`src/rtl/pipeline_hazard_ctrl.sv`:
```
// pipeline_hazard_ctrl
// --------------------
// Central hazard controller for the 5-stage RV32E pipeline.
//   * Drives enable/flush of the IF/ID, ID/EX, EX/MEM and MEM/WB pipeline
//     registers and the PC enable (combinational, zero latency).
//   * Detects load-use hazards (1-cycle bubble), squashes the two wrong-path
//     instructions on a taken branch, and freezes the pipe while data memory
//     is not ready.
//   * Produces the EX-stage operand forwarding selects
//     (00 = register file, 01 = MEM/WB, 10 = EX/MEM).
//   * A watchdog halts the core after TIMEOUT consecutive memory wait cycles
//     in MEM_WAIT, raising a sticky mem_timeout.
//   * stall_cycles counts cycles in which the PC was held in RUN/MEM_WAIT.
//
// Ports
//   clk, rst (async, active-low)
//   id_*   : source operands of the instruction in ID
//   ex_*   : source/destination operands, load flag and branch result in EX
//   mem_*  : destination register / write flag in MEM, data memory handshake
//   wb_*   : destination register / write flag in WB
//   stall_clear : synchronous clear of stall_cycles
//   *_enable / *_flush : pipeline register controls
//   fwd_a_sel, fwd_b_sel : EX operand forwarding selects
//   mem_timeout : sticky watchdog flag
//   stall_cycles : saturating stall-cycle counter
module pipeline_hazard_ctrl #(
  parameter int TIMEOUT = 255,
  parameter int CNT_W   = 16
) (
  input  logic             clk,
  input  logic             rst,
  input  logic [3:0]       id_rs1_addr,
  input  logic [3:0]       id_rs2_addr,
  input  logic             id_uses_rs1,
  input  logic             id_uses_rs2,
  input  logic [3:0]       ex_rs1_addr,
  input  logic [3:0]       ex_rs2_addr,
  input  logic [3:0]       ex_rd_addr,
  input  logic             ex_mem_read,
  input  logic             ex_branch_taken,
  input  logic [3:0]       mem_rd_addr,
  input  logic             mem_reg_write,
  input  logic [3:0]       wb_rd_addr,
  input  logic             wb_reg_write,
  input  logic             mem_req,
  input  logic             mem_ready,
  input  logic             stall_clear,
  output logic             pc_enable,
  output logic             if_id_enable,
  output logic             if_id_flush,
  output logic             id_ex_enable,
  output logic             id_ex_flush,
  output logic             ex_mem_enable,
  output logic             ex_mem_flush,
  output logic             mem_wb_enable,
  output logic             mem_wb_flush,
  output logic [1:0]       fwd_a_sel,
  output logic [1:0]       fwd_b_sel,
  output logic             mem_timeout,
  output logic [CNT_W-1:0] stall_cycles
);

  localparam int WAIT_W = $clog2(TIMEOUT + 1);
  localparam logic [WAIT_W-1:0] WAIT_LAST = WAIT_W'(TIMEOUT - 1);
  localparam logic [CNT_W-1:0]  CNT_MAX   = {CNT_W{1'b1}};

  typedef enum logic [1:0] {
    ST_INIT     = 2'd0,
    ST_RUN      = 2'd1,
    ST_MEM_WAIT = 2'd2,
    ST_HALT     = 2'd3
  } state_t;

  state_t             state_reg, state_next;
  logic [WAIT_W-1:0]  wait_cnt_reg, wait_cnt_next;
  logic               mem_timeout_reg, mem_timeout_next;
  logic [CNT_W-1:0]   stall_cycles_reg, stall_cycles_next;

  logic lu;
  logic mw;
  logic active;

  // Hazard conditions. A load into x0 never creates a dependency.
  assign lu = ex_mem_read && (ex_rd_addr != 4'd0) &&
              ((id_uses_rs1 && (id_rs1_addr == ex_rd_addr)) ||
               (id_uses_rs2 && (id_rs2_addr == ex_rd_addr)));
  // mem_ready without an outstanding request is meaningless and ignored.
  assign mw     = mem_req && !mem_ready;
  assign active = (state_reg == ST_RUN) || (state_reg == ST_MEM_WAIT);

  // ---------------------------------------------------------------------------
  // Forwarding: one identical selector per EX operand. EX/MEM is the younger
  // producer and therefore wins over MEM/WB; x0 is never forwarded.
  // ---------------------------------------------------------------------------
  logic [3:0] ex_src_addr [2];
  logic [1:0] fwd_sel     [2];

  assign ex_src_addr[0] = ex_rs1_addr;
  assign ex_src_addr[1] = ex_rs2_addr;

  genvar gi;
  generate
    for (gi = 0; gi < 2; gi++) begin : g_fwd
      always_comb begin
        fwd_sel[gi] = 2'b00;
        if (mem_reg_write && (mem_rd_addr != 4'd0) && (mem_rd_addr == ex_src_addr[gi]))
          fwd_sel[gi] = 2'b10;
        else if (wb_reg_write && (wb_rd_addr != 4'd0) && (wb_rd_addr == ex_src_addr[gi]))
          fwd_sel[gi] = 2'b01;
      end
    end
  endgenerate

  assign fwd_a_sel = fwd_sel[0];
  assign fwd_b_sel = fwd_sel[1];

  // ---------------------------------------------------------------------------
  // Pipeline controls. Memory wait dominates: EX is held, so a pending branch
  // or load-use in EX is simply re-evaluated once memory completes.
  // ---------------------------------------------------------------------------
  always_comb begin
    pc_enable     = 1'b0;
    if_id_enable  = 1'b0;
    if_id_flush   = 1'b0;
    id_ex_enable  = 1'b0;
    id_ex_flush   = 1'b0;
    ex_mem_enable = 1'b0;
    ex_mem_flush  = 1'b0;
    mem_wb_enable = 1'b0;
    mem_wb_flush  = 1'b0;
    if (active) begin
      if (mw) begin
        // Front of the pipe frozen; a bubble drains into WB.
        mem_wb_enable = 1'b1;
        mem_wb_flush  = 1'b1;
      end else if (ex_branch_taken) begin
        pc_enable     = 1'b1;
        if_id_enable  = 1'b1;
        id_ex_enable  = 1'b1;
        ex_mem_enable = 1'b1;
        mem_wb_enable = 1'b1;
        if_id_flush   = 1'b1;
        id_ex_flush   = 1'b1;
      end else if (lu) begin
        // Hold IF and ID, insert a bubble into EX while the load advances.
        id_ex_enable  = 1'b1;
        id_ex_flush   = 1'b1;
        ex_mem_enable = 1'b1;
        mem_wb_enable = 1'b1;
      end else begin
        pc_enable     = 1'b1;
        if_id_enable  = 1'b1;
        id_ex_enable  = 1'b1;
        ex_mem_enable = 1'b1;
        mem_wb_enable = 1'b1;
      end
    end
  end

  // ---------------------------------------------------------------------------
  // FSM and watchdog
  // ---------------------------------------------------------------------------
  always_comb begin
    state_next = state_reg;
    unique case (state_reg)
      ST_INIT:     state_next = ST_RUN;
      ST_RUN:      if (mw) state_next = ST_MEM_WAIT;
      ST_MEM_WAIT: begin
        if (!mw)
          state_next = ST_RUN;
        else if (wait_cnt_reg == WAIT_LAST)
          state_next = ST_HALT;
      end
      ST_HALT:     state_next = ST_HALT;
      default:     state_next = ST_INIT;
    endcase
  end

  always_comb begin
    wait_cnt_next = wait_cnt_reg;
    if (!mw)
      wait_cnt_next = '0;
    else if (state_reg == ST_MEM_WAIT)
      wait_cnt_next = wait_cnt_reg + WAIT_W'(1);
  end

  assign mem_timeout_next = mem_timeout_reg ||
                            ((state_next == ST_HALT) && (state_reg != ST_HALT));

  always_comb begin
    stall_cycles_next = stall_cycles_reg;
    if (stall_clear)
      stall_cycles_next = '0;
    else if (active && !pc_enable && (stall_cycles_reg != CNT_MAX))
      stall_cycles_next = stall_cycles_reg + CNT_W'(1);
  end

  always_ff @(posedge clk or negedge rst) begin
    if (!rst) begin
      state_reg        <= ST_INIT;
      wait_cnt_reg     <= '0;
      mem_timeout_reg  <= 1'b0;
      stall_cycles_reg <= '0;
    end else begin
      state_reg        <= state_next;
      wait_cnt_reg     <= wait_cnt_next;
      mem_timeout_reg  <= mem_timeout_next;
      stall_cycles_reg <= stall_cycles_next;
    end
  end

  assign mem_timeout  = mem_timeout_reg;
  assign stall_cycles = stall_cycles_reg;

endmodule

```
`config.mk`:
```
export PLATFORM = ihp-sg13g2
export DESIGN_NAME = pipeline_hazard_ctrl
export DESIGN_NICKNAME = d
export VERILOG_FILES = /design/src/rtl/pipeline_hazard_ctrl.sv
export SDC_FILE = /design/constraint.sdc
export NUM_CORES = 1
export LEC_CHECK = 0
export BUFFER_PORTS_ARGS = -buffer_cell sg13g2_buf_2
export CORE_UTILIZATION = 54
export CTS_CLUSTER_DIAMETER = 50
export DETAILED_ROUTE_END_ITERATION = 10
export PLACE_DENSITY = 0.87
export SLEW_MARGIN = 20
export SYNTH_ARGS = -nofsm -noshare
export SYNTH_HDL_FRONTEND = slang
export SYNTH_SLANG_ARGS = --single-unit
```
`constraint.sdc`:
```
create_clock -name clk -period 1.6 [get_ports clk]
set_clock_uncertainty 0.15 [all_clocks]
set_input_delay 0.32 -clock clk [delete_from_list [all_inputs] [get_ports clk]]
set_output_delay 0.32 -clock clk [all_outputs]
set_load 0.005 [all_outputs]
```
==> results_dict.tcl, run 1 <==
set metrics [dict create \
    grt_usage_pct 8.43 \
    drc 0 \
    coreArea_um2 6670 \
    yosys.area.top_type "dfrbpq_1" \
    min_path_type "register to register" \
    metal4WireLength_um 486 \
    wl_metal2_um 4580 \
    fill_cells 326 \
    grt_pass1_wl_um 13900 \
    overflow 0 \
    ys.flop_type "dfrbpq_1" \
    cts_hold_buf 0 \
    syn2layout_area_growth_pct 24.0 \
    fmax_mhz 633 \
    cts_tree "done" \
    hpwl_um 7060 \
    rows 21 \
    die_x_um 119 \
    globalplace.congestion 0.583 \
    finalWorstSetupSlack_ns 0.0194 \
    taps 0 \
    grt_max_degree 9 \
    dr.pass1.iters 4 \
    outcome "complete, no violations" \
    final-setup-viol-count 0 \
    relSlewSlack_pct 89.2 \
    timing_worst_setup_path_type "primary input to output pin" \
    worstSetupEndpointType "output pin" \
    synthTopCellsByArea "dfrbpq_1 34%, nor2_1 7.5%, xnor2_1 7.5%, mux2_1 6.6%, o21ai_1 5.4%" \
    vdd_ir_drop_max_uv 1880 \
    min_period_over_period_pct 98.8 \
    grt_setup_unrepaired "yes" \
    post_drt_wl_per_cell_um 23.6 \
    leakage_nw 143 \
    syn_avg_cell_area_um2 13.8 \
    cts_sinks 27 \
    numCtsBuffers 5 \
    syn-cell-area_um2 3850 \
    arrival_ns 1.11 \
    port_buffers 67 \
    synth_top_area_share_pct 34.4 \
    path_clk_slew_ns 0.05 \
    postRouteAntennaNets 0 \
    worst_pin_slew_ns 0.271 \
    cp.required_ns 1.13 \
    cp-start-kind "primary input" \
    ios 69 \
    finalInstanceArea_um2 4770 \
    power.density_nw_per_um2 321 \
    ys_warn_count 1 \
    antenna_found_initial 0 \
    largest_reg_flops 16 \
    drive_gt1_share_pct 22.6 \
    ys_ff_latch 27 \
    power_mw 1.53 \
    htree_levels 2 \
    die_h_um 119 \
    cts_buffer_depth 2 \
    clock_latency_ns 0.20 \
    dieArea_um2 14300 \
    vias_per_cell 6.12 \
    wl_um 8860 \
    n_antenna_cell 0 \
    vias 2300 \
    netlist_instances 278 \
    seq_area_frac_synth_pct 34.4 \
    start_util_pct 57.7 \
    grt_pass1_vias 2242 \
    place_area_um2 4610 \
    drv_fanout 0 \
    wl_metal3_um 3800 \
    hold_violations 0 \
    cp_max_fo 3 \
    yosysUniqueCellTypes 29 \
    synth_most_common_cell "nor2_1" \
    pre_cts_ws_ns -0.0348 \
    synth_nets 317 \
    drt_iter0_drc 192 \
    clockRootBuffer "buf_4" \
    synth_common_cells "40 x nor2_1, 27 x dfrbpq_1, 23 x o21ai_1, 20 x nor3_1, 20 x xnor2_1" \
    slew_violations 0 \
    nNetsFinal 416 \
    cap_violations 0 \
    fin_crit_ns 1.58 \
]
-- path summary, 6_finish.rpt --
check	slack, ns	depth (start not counted)	to	startpoint
max	0.02	7	id_ex_flush	ex_rd_addr[1]
min in group asynchronous	0.20	1	state_reg[0]	rst
min	0.14	1	mem_timeout	mem_timeout
min reg2reg	0.14	1	mem_timeout	mem_timeout
max reg2reg	0.10	6	stall_cycles[14]	stall_cycles[9]
max in group asynchronous	0.81	2	stall_cycles[0]	rst
-- per-stage QoR --
stage          util (%)  cells  hold slack [ns]  TNS (ns)
2_1_floorplan         -    278            0.123         0
3_3_place_gp       69.1    363            0.126         0
3_5_place_dp       69.1    363            0.128   -0.0900
4_1_cts            70.5    371            0.134         0
5_1_grt            71.6    376            0.137   -0.0844
6_report           71.6    376            0.141         0
-- final cells by class --
cell class	count	area [um2]	area share, %
Multi-Input combinational cell	220	2340	49.1
Sequential cell	27	1320	27.7
Timing Repair Buffer	109	951	19.9
Clock buffer	5	72.6	1.52
Inverter	13	70.8	1.48
Tie cell	1	7.26	0.152
Clock inverter	1	5.44	0.114
-- metal layers --
layer / share of wire [%] / vias to the layer above / GRT usage, %
Metal5: 0 / - / 0
Metal2: 52 / 1036 / 21.9
Metal3: 43 / 91 / 12.7
Metal1: - / 1173 / -
Metal4: 5.5 / 0 / 0.300
-- where the power goes --
group / internal, mW / total, mW / switching (mW)
Combinational: 0.145 / 0.329 / 0.185
Clock: 0.118 / 0.260 / 0.142
Sequential: 0.930 / 0.944 / 0.0137
Total: 1.19 / 1.53 / 0.340
-- what timing repair did --
item	CTS	global route
setup buffers	2	5
endpoints found under the setup margin	2	5
resized for setup	0	5
pin swaps	1	3
-- cell families (layout without fill, tap and decap cells) --
group | after synthesis | count (layout) | synth area share (%)
compound gates | 33 | 33 | 7.97
xor+xnor | 33 | 33 | 12.4
buf+inv | 30 | 128 | 5.33
flops | 27 | 27 | 34.4
mux | 14 | 14 | 6.60
other cells | 1 | 1 | 0.189
simple gates | 140 | 140 | 33.1
-- cell usage in the layout, fill, tap and decap left out, drive strengths merged, types with 12 or more instances in the layout --
cell	netlist	routed
buf	17	114
nor2	40	40
dfrbpq	27	27
o21ai	23	23
nor3	21	21
xnor2	20	20
nand3	19	19
inv	13	14
mux2	14	14
nand4	13	13
xor2	13	13
nor2b	12	12
-- critical path, cell delays in order --
cell     delay [ns]
buf_2          0.08
nor4_2         0.20
nor4_1         0.08
a22oi_1        0.15
buf_2          0.13
a21oi_2        0.06
buf_2          0.09
Note: power is estimated with default switching activity, not from simulation.
==> inputs of run 2 (changes only) <==
--- a/config.mk
+++ b/config.mk
@@ -9,6 +9,7 @@
 export CORE_UTILIZATION = 54
 export CTS_CLUSTER_DIAMETER = 50
 export DETAILED_ROUTE_END_ITERATION = 10
+export MAX_ROUTING_LAYER = Metal4
 export PLACE_DENSITY = 0.87
 export SLEW_MARGIN = 20
 export SYNTH_ARGS = -nofsm -noshare
==> run 2 against run 1 <==
  * Cell count stayed put
  * Via count is 0.35% lower
  * Die area did not move
  * Sequential power about the same
  * Wire length barely moved
  * First-iteration DRC count down 16%
==> results_dict.tcl, run 2 (synthesized netlist as in run 1, its figures left out) <==
set metrics [dict create \
    outcome "complete, no violations" \
    hpwl_um 7060 \
    drive_gt1_share_pct 22.6 \
    start_util_pct 57.7 \
    power_mw 1.53 \
    grt_pass1_vias 2244 \
    relSlewSlack_pct 89.2 \
    grt_usage_pct 11.7 \
    coreArea_um2 6670 \
    finalInstanceArea_um2 4770 \
    fmax_mhz 637 \
    die_h_um 119 \
    tns_ns 0 \
    nNetsFinal 416 \
    cp.required_ns 1.13 \
    cp_max_fo 3 \
    ff_latch_area_um2 1320 \
    drt_iter0_drc 161 \
    power.density_nw_per_um2 320 \
    dieArea_um2 14300 \
    post_drt_wl_per_cell_um 23.6 \
    worst_pin_slew_ns 0.270 \
    postRouteAntennaNets 0 \
    die_x_um 119 \
    fin_crit_ns 1.57 \
    final_cell_mix "71 x buf_2, 39 x nor2_1, 35 x buf_1" \
    final_util_pct 71.6 \
    wl_metal3_um 3730 \
    largest_reg_flops 16 \
    cts_tree "done" \
    worstSetupEndpointType "output pin" \
    cap_violations 0 \
    antenna_found_initial 0 \
    rows 21 \
    final_common_cell "buf_2" \
    multiInputGateArea_um2 2340 \
    overflow 0 \
    r2r_slack_ns 0.10 \
    numCtsBuffers 5 \
    grt_pass1_wl_um 13900 \
    ios 69 \
    wl_metal2_um 4610 \
    drc 0 \
    globalplace.congestion 0.733 \
    slew_violations 0 \
    timing_worst_setup_path_type "primary input to output pin" \
    grt_setup_unrepaired "yes" \
    cp-start-kind "primary input" \
    path_clk_slew_ns 0.05 \
    place_area_um2 4610 \
    arrival_ns 1.10 \
    taps 0 \
    cts_sinks 27 \
    min_path_type "register to register" \
    min_period_over_period_pct 98.1 \
    vias 2292 \
    htree_levels 2 \
    final-setup-viol-count 0 \
    syn2layout_area_growth_pct 24.0 \
    port_buffers 67 \
    fill_cells 321 \
    cts_buffer_depth 2 \
    n_antenna_cell 0 \
    leakage_nw 145 \
    wl_um 8860 \
    hold_violations 0 \
    r2r_cells 6 \
    vias_per_cell 6.10 \
    clock_latency_ns 0.19 \
    vdd_ir_drop_max_uv 1880 \
    dr.pass1.iters 4 \
    grt_max_degree 9 \
    clockRootBuffer "buf_4" \
    drv_fanout 0 \
    min_path_cells 1 \
    metal4WireLength_um 522 \
]
==> run 2: cell counts in the layout (fill, tap and decap cells not counted) <==
No cell type changed its count.
==> run 2: timing repair <==
item                       CTS  global route
gates resized for setup      0             5
setup buffers                2             5
hold buffers                 0             0
pin swaps                    1             3
setup endpoints to repair    2             5
==> run 2: per-stage QoR <==
step,setup WS (ns),std cells,hold WS (ns)
global placement,0.00437,363,0.126
finish,0.0306,376,0.141
CTS,0.00205,371,0.134
global route,-0.0278,376,0.128
floorplan,0.0914,278,0.123
detailed placement,-0.0348,363,0.128
==> run 2: layout make-up <==
class | count | area share [%]
repair buffers | 109 | 19.9
clock inverters | 1 | 0.114
multi-input cells | 220 | 49.1
flip-flops and latches | 27 | 27.7
tie cells | 1 | 0.152
inverters | 13 | 1.48
clock buffers | 5 | 1.52
==> run 2: worst max-delay path, cell delays in order <==
cell	delay [ns]
buf_2	0.08
nor4_2	0.21
nor4_1	0.08
a22oi_1	0.14
buf_2	0.13
a21oi_2	0.06
buf_2	0.09
==> run 2: report_power, final <==
| group | total, mW | internal (mW) | switching, mW |
|---|---|---|---|
| Combinational | 0.327 | 0.145 | 0.182 |
| Sequential | 0.944 | 0.930 | 0.0138 |
| Clock | 0.257 | 0.118 | 0.139 |
| Total | 1.53 | 1.19 | 0.335 |
==> run 2: path summary, 6_finish.rpt <==
path,startpoint,to
setup / recovery,ex_rd_addr[1],id_ex_flush
hold / removal,mem_timeout,mem_timeout
setup reg to reg,stall_cycles[7],stall_cycles[14]
hold reg to reg,mem_timeout,mem_timeout
max in group asynchronous,rst,stall_cycles[0]
min in group asynchronous,rst,state_reg[0]
==> run 2: metal layers <==
metal   track usage (%)  vias up  part of all wire [%]
Metal1                -     1175                     -
Metal2             22.1     1023                    52
Metal3             12.6       94                    42
Metal4            0.300        0                   5.9
Metal5                -        -                     0
==> inputs of run 3 (changes only) <==
--- a/config.mk
+++ b/config.mk
@@ -6,11 +6,12 @@
 export NUM_CORES = 1
 export LEC_CHECK = 0
 export BUFFER_PORTS_ARGS = -buffer_cell sg13g2_buf_2
-export CORE_UTILIZATION = 54
+export CORE_UTILIZATION = 55
+export CTS_BUF_LIST = sg13g2_buf_4 sg13g2_buf_8
 export CTS_CLUSTER_DIAMETER = 50
 export DETAILED_ROUTE_END_ITERATION = 10
 export MAX_ROUTING_LAYER = Metal4
-export PLACE_DENSITY = 0.87
+export PLACE_DENSITY = 0.88
 export SLEW_MARGIN = 20
 export SYNTH_ARGS = -nofsm -noshare
 export SYNTH_HDL_FRONTEND = slang
==> run 3 against run 2 <==
  * Sequential share of layout area is 0.41 points higher
  * Sequential power barely moved
  * Combinational power shrank 5%
  * Cell area fell by 1.4%
  * Wire length shrank 5.5%
  * Via count down 4.9%
  * Clock power is essentially flat
  * Largest power group unchanged
==> results_dict.tcl, run 3 (synthesized netlist as in run 1, its figures left out) <==
set metrics [dict create \
    outcome "complete, no violations" \
    max_stage_delay_ns 0.24 \
    cp_max_fo 5 \
    grt_max_degree 9 \
    min_path_type "register to register" \
    clkPwrFrac_pct 16.8 \
    r2r_cells 7 \
    fin_crit_ns 1.52 \
    clockRootBuffer "buf_4" \
    dieArea_um2 14100 \
    grt_pass1_vias 2217 \
    postRouteAntennaNets 0 \
    arrival_ns 1.05 \
    wl_metal2_um 4490 \
    wl_metal3_um 3570 \
    ios 69 \
    crit_slowest_cell "dfrbpq_1" \
    start_util_pct 58.4 \
    timing_worst_setup_path_type "register to output pin" \
    cap_violations 0 \
    post_drt_wl_per_cell_um 22.7 \
    globalplace.congestion 0.719 \
    cts_sinks 27 \
    cp-start-kind "register" \
    grt_setup_unrepaired "no" \
    die_x_um 119 \
    seqPwrFrac_pct 62.6 \
    taps 0 \
    p_sw_uw 326 \
    tns_ns 0 \
    final_common_cell "buf_2" \
    antenna_found_initial 0 \
    htree_levels 2 \
    final-setup-viol-count 0 \
    vias_per_cell 5.91 \
    power_frac_comb_pct 20.6 \
    grt_usage_pct 11.6 \
    clock_latency_ns 0.20 \
    rows 21 \
    drt_iter0_drc 126 \
    worstSetupEndpointType "output pin" \
    min_period_over_period_pct 95.0 \
    cts_hold_buf 0 \
    power.share.switching_pct 21.6 \
    port_buffers 67 \
    syn2layout_area_growth_pct 22.3 \
    die_h_um 119 \
    p_int_mw 1.18 \
    final_cell_mix "68 x buf_2, 38 x nor2_1, 32 x buf_1" \
    hold_violations 0 \
    wl_um 8370 \
    cp.required_ns 1.13 \
    min_path_cells 1 \
    overflow 0 \
    cts_buffer_depth 2 \
    numCtsBuffers 5 \
    hpwl_um 6800 \
    drc 0 \
    cts_tree "done" \
    worst_pin_slew_ns 0.262 \
    metal4WireLength_um 321 \
    dr.pass1.iters 4 \
    vdd_ir_drop_max_uv 1630 \
    path_clk_slew_ns 0.05 \
    n_antenna_cell 0 \
    fmax_mhz 658 \
    coreArea_um2 6590 \
    nNetsFinal 409 \
    relSlewSlack_pct 89.5 \
    slew_violations 0 \
    cp_cell_sequence "xnor2_1, inv_2, nand2_2, a21oi_1, buf_2" \
    vias 2179 \
    largest_reg_flops 16 \
    power.density_nw_per_um2 321 \
    leakage_nw 142 \
    drv_fanout 0 \
    grt_pass1_wl_um 13400 \
    power_mw 1.51 \
    drive_gt1_share_pct 22.5 \
]
run 3: cell types whose count changed in the layout (fill, tap and decap cells not counted), sizes merged:
cell,delta
buf,-7
run 3: power by group through the flow:
stage | Sequential (mW) | Clock, mW | Combinational [mW]
floorplan | 0.956 | 0 | 0.150
CTS | 0.944 | 0.261 | 0.302
finish | 0.946 | 0.254 | 0.311
global placement | 0.956 | 0 | 0.288
detailed placement | 0.957 | 0 | 0.296
global route | 0.945 | 0.284 | 0.344
run 3: final timing paths:
path | from | to | slack [ns]
worst max-delay path | state_reg[1] | id_ex_flush | 0.08
worst min-delay path | mem_timeout | mem_timeout | 0.14
worst max register to register | stall_cycles[7] | stall_cycles[5] | 0.09
worst min register to register | mem_timeout | mem_timeout | 0.14
max in group asynchronous | rst | stall_cycles[11] | 0.77
min in group asynchronous | rst | wait_cnt_reg[7] | 0.21
run 3: what timing repair did:
action                     4_1_cts  5_1_grt
resized for setup                2        4
pin swaps                        1        4
setup endpoints to repair        3       12
setup buffers                    0        2
run 3: critical path: cells and delay by family (launching register included):
family / cells / cell delay, ns
compound gates: 1 / 0.11
xor+xnor: 1 / 0.19
buf+inv: 2 / 0.21
simple gates: 1 / 0.11
flops: 1 / 0.24
run 3: final cells by class:
class	instances	area, um2
flip-flops and latches	27	1320
multi-input cells	220	2350
clock inverters	1	5.44
inverters	13	72.6
fillers	318	1890
tie cells	1	7.26
clock buffers	5	72.6
repair buffers	102	878
run 3: through the flow:
| stage | hold slack, ns | std cells | area [um2] | utilization, % | setup WS, ns |
|---|---|---|---|---|---|
| final | 0.140 | 369 | 4700 | 71.4 | 0.0803 |
| after global routing | 0.150 | 369 | 4700 | 71.4 | 0.00108 |
| after CTS | 0.141 | 367 | 4660 | 70.7 | 0.0289 |
| after detailed placement | 0.127 | 361 | 4570 | 69.3 | -0.0209 |
| after global placement | 0.121 | 361 | 4570 | 69.3 | 0.0403 |
| after floorplan | 0.123 | 278 | 3850 | - | 0.0914 |
run 3: layer usage:
layer   vias up  part of all wire (%)  track usage, %
Metal5        -                     0               -
Metal4        0                   3.8           0.271
Metal3       62                    43            12.6
Metal2      958                    54            21.5
Metal1     1159                     -               -
